### src/rtl/pipe_stage_regs.sv
// rtl/pipe_stage_regs.sv - F/D, D/E, E/M, M/W pipeline latches with stall/flush control,
// event counters and a stall watchdog.
module pipe_stage_regs #(
  parameter int DW          = 16,
  parameter int CW          = 8,
  parameter int STALL_LIMIT = 8
) (
  input  logic          clk,
  input  logic          rst,
  input  logic [DW-1:0] pc_in,
  input  logic [DW-1:0] instr_in,
  input  logic [CW-1:0] ctl_in,
  input  logic [2:0]    dest_in,
  input  logic          if_stall,
  input  logic          FD_NOP,
  input  logic          DE_NOP,
  input  logic          EM_NOP,
  input  logic          MW_NOP,
  output logic          pc_hold,
  output logic          fd_valid,
  output logic [DW-1:0] fd_pc,
  output logic [DW-1:0] fd_instr,
  output logic          de_valid,
  output logic [CW-1:0] de_ctl,
  output logic [2:0]    de_dest,
  output logic          em_valid,
  output logic [CW-1:0] em_ctl,
  output logic [2:0]    em_dest,
  output logic          mw_valid,
  output logic [CW-1:0] mw_ctl,
  output logic [2:0]    mw_dest,
  output logic [1:0]    state,
  output logic [15:0]   stall_cnt,
  output logic [15:0]   bubble_cnt,
  output logic          stall_err
);

  typedef enum logic [1:0] {
    S_RUN   = 2'b00,
    S_HOLD  = 2'b01,
    S_FLUSH = 2'b10
  } state_t;

  localparam int RW = $clog2(STALL_LIMIT + 1);

  state_t        cur_state;
  state_t        nxt_state;
  logic [RW-1:0] run_cnt;
  logic          flush;
  logic          de_squash;
  logic          any_squash;

  assign pc_hold    = if_stall & ~FD_NOP;
  assign flush      = FD_NOP & DE_NOP;
  assign de_squash  = DE_NOP | if_stall;
  assign any_squash = FD_NOP | de_squash | EM_NOP | MW_NOP;
  assign state      = cur_state;

  always_comb begin
    nxt_state = S_RUN;
    case (cur_state)
      // A flush lasts one cycle; only a repeated flush request extends it.
      S_FLUSH: nxt_state = flush ? S_FLUSH : S_RUN;
      default: begin
        if (flush)        nxt_state = S_FLUSH;
        else if (pc_hold) nxt_state = S_HOLD;
        else              nxt_state = S_RUN;
      end
    endcase
  end

  always_ff @(posedge clk or negedge rst) begin
    if (!rst) begin
      cur_state <= S_RUN;
    end else begin
      cur_state <= nxt_state;
    end
  end

  always_ff @(posedge clk or negedge rst) begin
    if (!rst) begin
      fd_valid <= 1'b0;
      fd_pc    <= '0;
      fd_instr <= '0;
      de_valid <= 1'b0;
      de_ctl   <= '0;
      de_dest  <= '0;
      em_valid <= 1'b0;
      em_ctl   <= '0;
      em_dest  <= '0;
      mw_valid <= 1'b0;
      mw_ctl   <= '0;
      mw_dest  <= '0;
    end else begin
      if (FD_NOP) begin
        fd_valid <= 1'b0;
        fd_pc    <= '0;
        fd_instr <= '0;
      end else if (!if_stall) begin
        fd_valid <= 1'b1;
        fd_pc    <= pc_in;
        fd_instr <= instr_in;
      end

      if (de_squash) begin
        de_valid <= 1'b0;
        de_ctl   <= '0;
        de_dest  <= '0;
      end else begin
        de_valid <= fd_valid;
        de_ctl   <= ctl_in;
        de_dest  <= dest_in;
      end

      if (EM_NOP) begin
        em_valid <= 1'b0;
        em_ctl   <= '0;
        em_dest  <= '0;
      end else begin
        em_valid <= de_valid;
        em_ctl   <= de_ctl;
        em_dest  <= de_dest;
      end

      if (MW_NOP) begin
        mw_valid <= 1'b0;
        mw_ctl   <= '0;
        mw_dest  <= '0;
      end else begin
        mw_valid <= em_valid;
        mw_ctl   <= em_ctl;
        mw_dest  <= em_dest;
      end
    end
  end

  always_ff @(posedge clk or negedge rst) begin
    if (!rst) begin
      stall_cnt  <= '0;
      bubble_cnt <= '0;
      run_cnt    <= '0;
      stall_err  <= 1'b0;
    end else begin
      if (pc_hold && stall_cnt != 16'hFFFF)
        stall_cnt <= stall_cnt + 16'd1;
      if (any_squash && bubble_cnt != 16'hFFFF)
        bubble_cnt <= bubble_cnt + 16'd1;
      if (!if_stall)
        run_cnt <= '0;
      else if (run_cnt != RW'(STALL_LIMIT))
        run_cnt <= run_cnt + RW'(1);
      // Flag on the edge where the run length reaches the limit.
      if (if_stall && run_cnt == RW'(STALL_LIMIT - 1))
        stall_err <= 1'b1;
    end
  end

endmodule
### config.mk
export PLATFORM = ihp-sg13g2
export DESIGN_NAME = pipe_stage_regs
export DESIGN_NICKNAME = d
export VERILOG_FILES = /design/src/rtl/pipe_stage_regs.sv
export SDC_FILE = /design/constraint.sdc
export NUM_CORES = 1
export LEC_CHECK = 0
export ABC_CLOCK_PERIOD_IN_PS = 1600
export BUFFER_PORTS_ARGS = -buffer_cell sg13g2_buf_1
export CAP_MARGIN = 10
export CORE_UTILIZATION = 41
export CTS_CLUSTER_DIAMETER = 30
export CTS_CLUSTER_SIZE = 6
export DETAILED_ROUTE_END_ITERATION = 16
export PLACE_DENSITY = 0.68
export SLEW_MARGIN = 20
export SYNTH_ARGS = -nofsm -noshare
export SYNTH_HDL_FRONTEND = slang
export SYNTH_SLANG_ARGS = --single-unit
### constraint.sdc
create_clock -name clk -period 1.6 [get_ports clk]
set_input_delay 0.32 -clock clk [delete_from_list [all_inputs] [get_ports clk]]
set_output_delay 0.32 -clock clk [all_outputs]
set_load 0.005 [all_outputs]
* Word-level counts from Yosys, hierarchy flattened
Cells that the tools add are included.
** Cells by class
- $add $sub $neg :: 3
- Multipliers :: 0
- Divide/modulo/power cells :: 0
- Magnitude comparators :: 0
- Equality and inequality tests :: 7
- Shifts and indexed selects :: 0
- Muxes and demuxes :: 21
- Bitwise logic cells :: 7
- Reductions and logical operators :: 3
** Operators by type and width (count)
- $mux 16 :: 4
- $add 16x1->16 const B :: 2
- $ne 16x16->1 const B :: 2
- $mux 8 :: 3
- $mux 3 :: 3
- $mux 4 :: 2
- $mux 1 :: 6
- $mux 2 :: 3
- $add 4x1->4 const B :: 1
- $eq 4x3->1 const B :: 1
- $ne 2x1->1 const B :: 2
- $ne 4x4->1 const B :: 1
- $or 1x1->1 :: 4
- $logic_and 1x1->1 :: 3
- $and 1x1->1 :: 2
- $eq 2x2->1 const B :: 1
- $not 1->1 :: 1
** Storage, ports and cells
- Register bits :: 108
- Latch bits :: 0
- RAM bits :: 0
- ROM bits :: 0
- Input port bits :: 50
- Output and inout port bits :: 105
- Logic and storage cells :: 58
- Memories :: 0

* Logic depth before layout (Yosys ltp)
- Depth after elaboration :: 5
- Mapped depth :: 6
- Gate-level depth less buffers :: 4

* Least setup slack after synthesis
OpenSTA, ideal clock, no wires.
- Path kind :: input -> register
- Start point :: in if_stall
- End point :: reg stall_cnt[13]
- Setup time :: 0.123 ns
- Arrival time :: 1.121 ns
- Data required time :: 1.477 ns
- Path slack :: 0.356 ns
- Cell stages on the path :: 6
- Buffers on the path :: 2
- Cells stage by stage :: buf_8 > nand3b_1 > or3_1 > buf_4 > nor4_2 > mux2_2
** Between the ends
- Longest elaborated chain between the ends :: 2
** RTL lines
- start: declaration :: RTL line 14 : input logic if_stall,
- $and 1x1->1 :: RTL line 53 : assign pc_hold = if_stall & ~FD_NOP;
- $logic_and 1x1->1 :: RTL line 144 : if (pc_hold && stall_cnt != 16'hFFFF)
- end signal: assignment :: RTL line 145 : stall_cnt <= stall_cnt + 16'd1;
- end: declaration :: RTL line 33 : output logic [15:0] stall_cnt,
No other way between the ends.
A chain may end at the register's enable or synchronous reset.

* Final worst setup path
- Start point :: reg stall_cnt[11]
- End point :: reg stall_cnt[3]
** Between the ends
- Longest elaborated chain between the ends :: 2
** RTL lines (RTL line)
- $ne 16x16->1 :: 144
- $logic_and 1x1->1 :: 144
No other way between the ends.

==> impl_metrics.ini <==
[outcome]
status = complete, but fails checks
violations = fanout limit

[power_and_ir_drop]
max-vdd-ir-drop_uv = 13900
power_density_mw_per_mm2 = 697
p_leak_nw = 611

[synthesis]
syn-num-nets = 455
synth_top_area_share = 0.663
synthCells = 405
synth_area_mm2 = 0.00798
synth_area_leader_cell = dfrbpq_1
synth.top_cells.by_area = dfrbpq_1, nand2_1, a21oi_1
ys_ff_latch = 108
syn_area_per_cell_um2 = 19.7
synthDistinctLibCells = 30
yosysSeqAreaShare = 0.663
ys_warn_count = 1

[sta]
timing.slew.headroom = 0.881
slew_violations = 0
max_freq_mhz = 769
fin_skew_ps = 4.44
min_period_ps = 1300
post-route-period-util = 0.813
worst_pin_slew_ps = 299
rsz0062_at_grt = no
setup_slack_ps = 299
hold_viol = 0
drv_fanout = 1
setup_viol_count_final = 0
tns_ps = 0

[critical_path]
rr_endpoint = stall_cnt[3]$_DFFE_PN0P_
arrival_ps = 1460
critPathCaptureType = flip-flop
path_class = reg2reg
r2r_cells = 4
crit_required_ps = 1750
crit_path_start_kind = flip-flop
cp_max_fo = 4
regToRegStartpoint = stall_cnt[11]$_DFFE_PN0P_
ff2ff_setup_slack_ps = 300

[global_route]
grt_first_pass_wirelength_mm = 25.2
overflow = 0
grt_use_total = 0.0731
antenna_found_initial = 0
grt_start_max_net_pins = 17
grt_pass1_vias = 3533

[placed_design]
gp_congestion = 0.542
numPortBuffers = 154
hpwl_mm = 13.5
dp_slack_ps = 190

[cells_and_area]
antenna_cells = 0
final_cell_mix = buf_1, dfrbpq_1, nand2_1, a21oi_1, nor2b_1
area_growth_pct = 25.5
multiInputGateArea_mm2 = 0.00244
drive_gt1_frac = 0.0348
n_fill_cell = 1074
seqCellArea_mm2 = 0.00529
fin_nets = 652
fin_util = 0.529
final_common_cell = buf_1

[cts]
clockRootBuffer = buf_8
cts_num_sinks = 108
htree_levels = 4
clk_latency_ps = 290
cts_tree = built
cts_buffers = 17
cts_setup_buffers = 0
postCtsHoldBufs = 0
ctsLongestPathBuffers = 2
cts_resized = 0
clkSlewWorstSetupHoldPaths_ps = 30

[drt]
avgRoutedWirePerCell_um = 27.3
drc = 0
vias_per_cell = 5.55
first_pass_iters = 4
antenna_left = 0
first_iter_violations = 133
vias = 3350
wl_mm = 16.5

[min_path]
min_delay_path_depth = 2
hp-start = dest_in[0]
holdPathEnd = de_dest[0]$_DFF_PN0_
min_path_type = in2reg

[die]
die-area_mm2 = 0.0305
die_y_um = 175
ios = 155
start_util = 0.421
die_x_um = 175
coreArea_mm2 = 0.0189
nWellTaps = 0
rows = 36

[flow_run]
drv_cap = 0
-- state kept, by name, summed over array words and instances (netlist names), 4 cells and up --
| signal | count |
|---|---|
| bubble_cnt | 16 |
| fd_instr | 16 |
| em_ctl | 8 |
| stall_cnt | 16 |
| run_cnt | 4 |
| de_ctl | 8 |
| mw_ctl | 8 |
| fd_pc | 16 |
-- critical path, stage by stage (launching register included) --
cell,delay [ps]
dfrbpq_1,220
nand4_1,290
nor4_2,260
nand4_1,260
a21oi_1,130
-- power breakdown --
| part | switching (W) | internal (W) | total [W] |
|---|---|---|---|
| Clock | 0.000751 | 0.00150 | 0.00225 |
| Sequential | 0.000170 | 0.00399 | 0.00416 |
| Combinational | 0.000308 | 0.000253 | 0.000560 |
| Total | 0.00123 | 0.00575 | 0.00698 |
-- worst max-delay path by stage --
stage	to	slack (ps)	startpoint
floorplan	stall_cnt[13]$_DFFE_PN0P_	360	if_stall
global placement	stall_cnt[13]$_DFFE_PN0P_	230	if_stall
detailed placement	stall_cnt[13]$_DFFE_PN0P_	190	if_stall
CTS	stall_cnt[3]$_DFFE_PN0P_	270	stall_cnt[11]$_DFFE_PN0P_
global route	stall_cnt[3]$_DFFE_PN0P_	130	stall_cnt[11]$_DFFE_PN0P_
finish	stall_cnt[3]$_DFFE_PN0P_	300	stall_cnt[11]$_DFFE_PN0P_
-- logic make-up (layout without fill, tap and decap cells) --
kind of cell | count (synthesis) | in the layout | share of synthesized area
flip-flops | 108 | 108 | 0.663
multiplexers | 7 | 7 | 0.0161
XOR/XNOR | 12 | 12 | 0.0218
buffers and inverters | 34 | 233 | 0.0307
AO/OA/AOI/OAI | 52 | 52 | 0.0603
AND/OR/NAND/NOR | 192 | 192 | 0.208
-- cell type report --
cell class              instances  share of cell area
clock inverters                 4             0.00217
inverters                      15             0.00815
flip-flops and latches        108               0.528
repair buffers                197               0.143
multi-input cells             263               0.244
clock buffers                  17              0.0748
-- synthesized netlist by cell type (all sizes together) --
master    n
a21o      2
a21oi    49
a22oi     1
and2     20
and3      2
and4      3
buf      19
dfrbpq  108
inv      15
mux2      7
nand2    77
nand2b    2
nand3    10
nand3b    1
nand4     6
nor2     19
nor2b    26
nor3     12
nor4      9
or2       3
or3       1
or4       1
xnor2     5
xor2      7
-- metrics by stage --
step	hold slack (ps)	area [um^2]	std cells	power [W]
floorplan	262	7980	405	0.00444
global placement	259	9250	583	0.00475
detailed placement	262	9250	583	0.00478
CTS	166	10000	604	0.00704
global route	159	10000	604	0.00722
finish	185	10000	604	0.00698
-- per-layer routing --
metal   vias to the layer above  global-route usage  routed length (um)
Metal3                       26               0.115                7440
Metal1                     1828                   -                   -
Metal4                        0             0.00326                 251
Metal2                     1496               0.182                8810
Metal5                        -                   0                   0
Note: power is estimated with default switching activity, not from simulation.
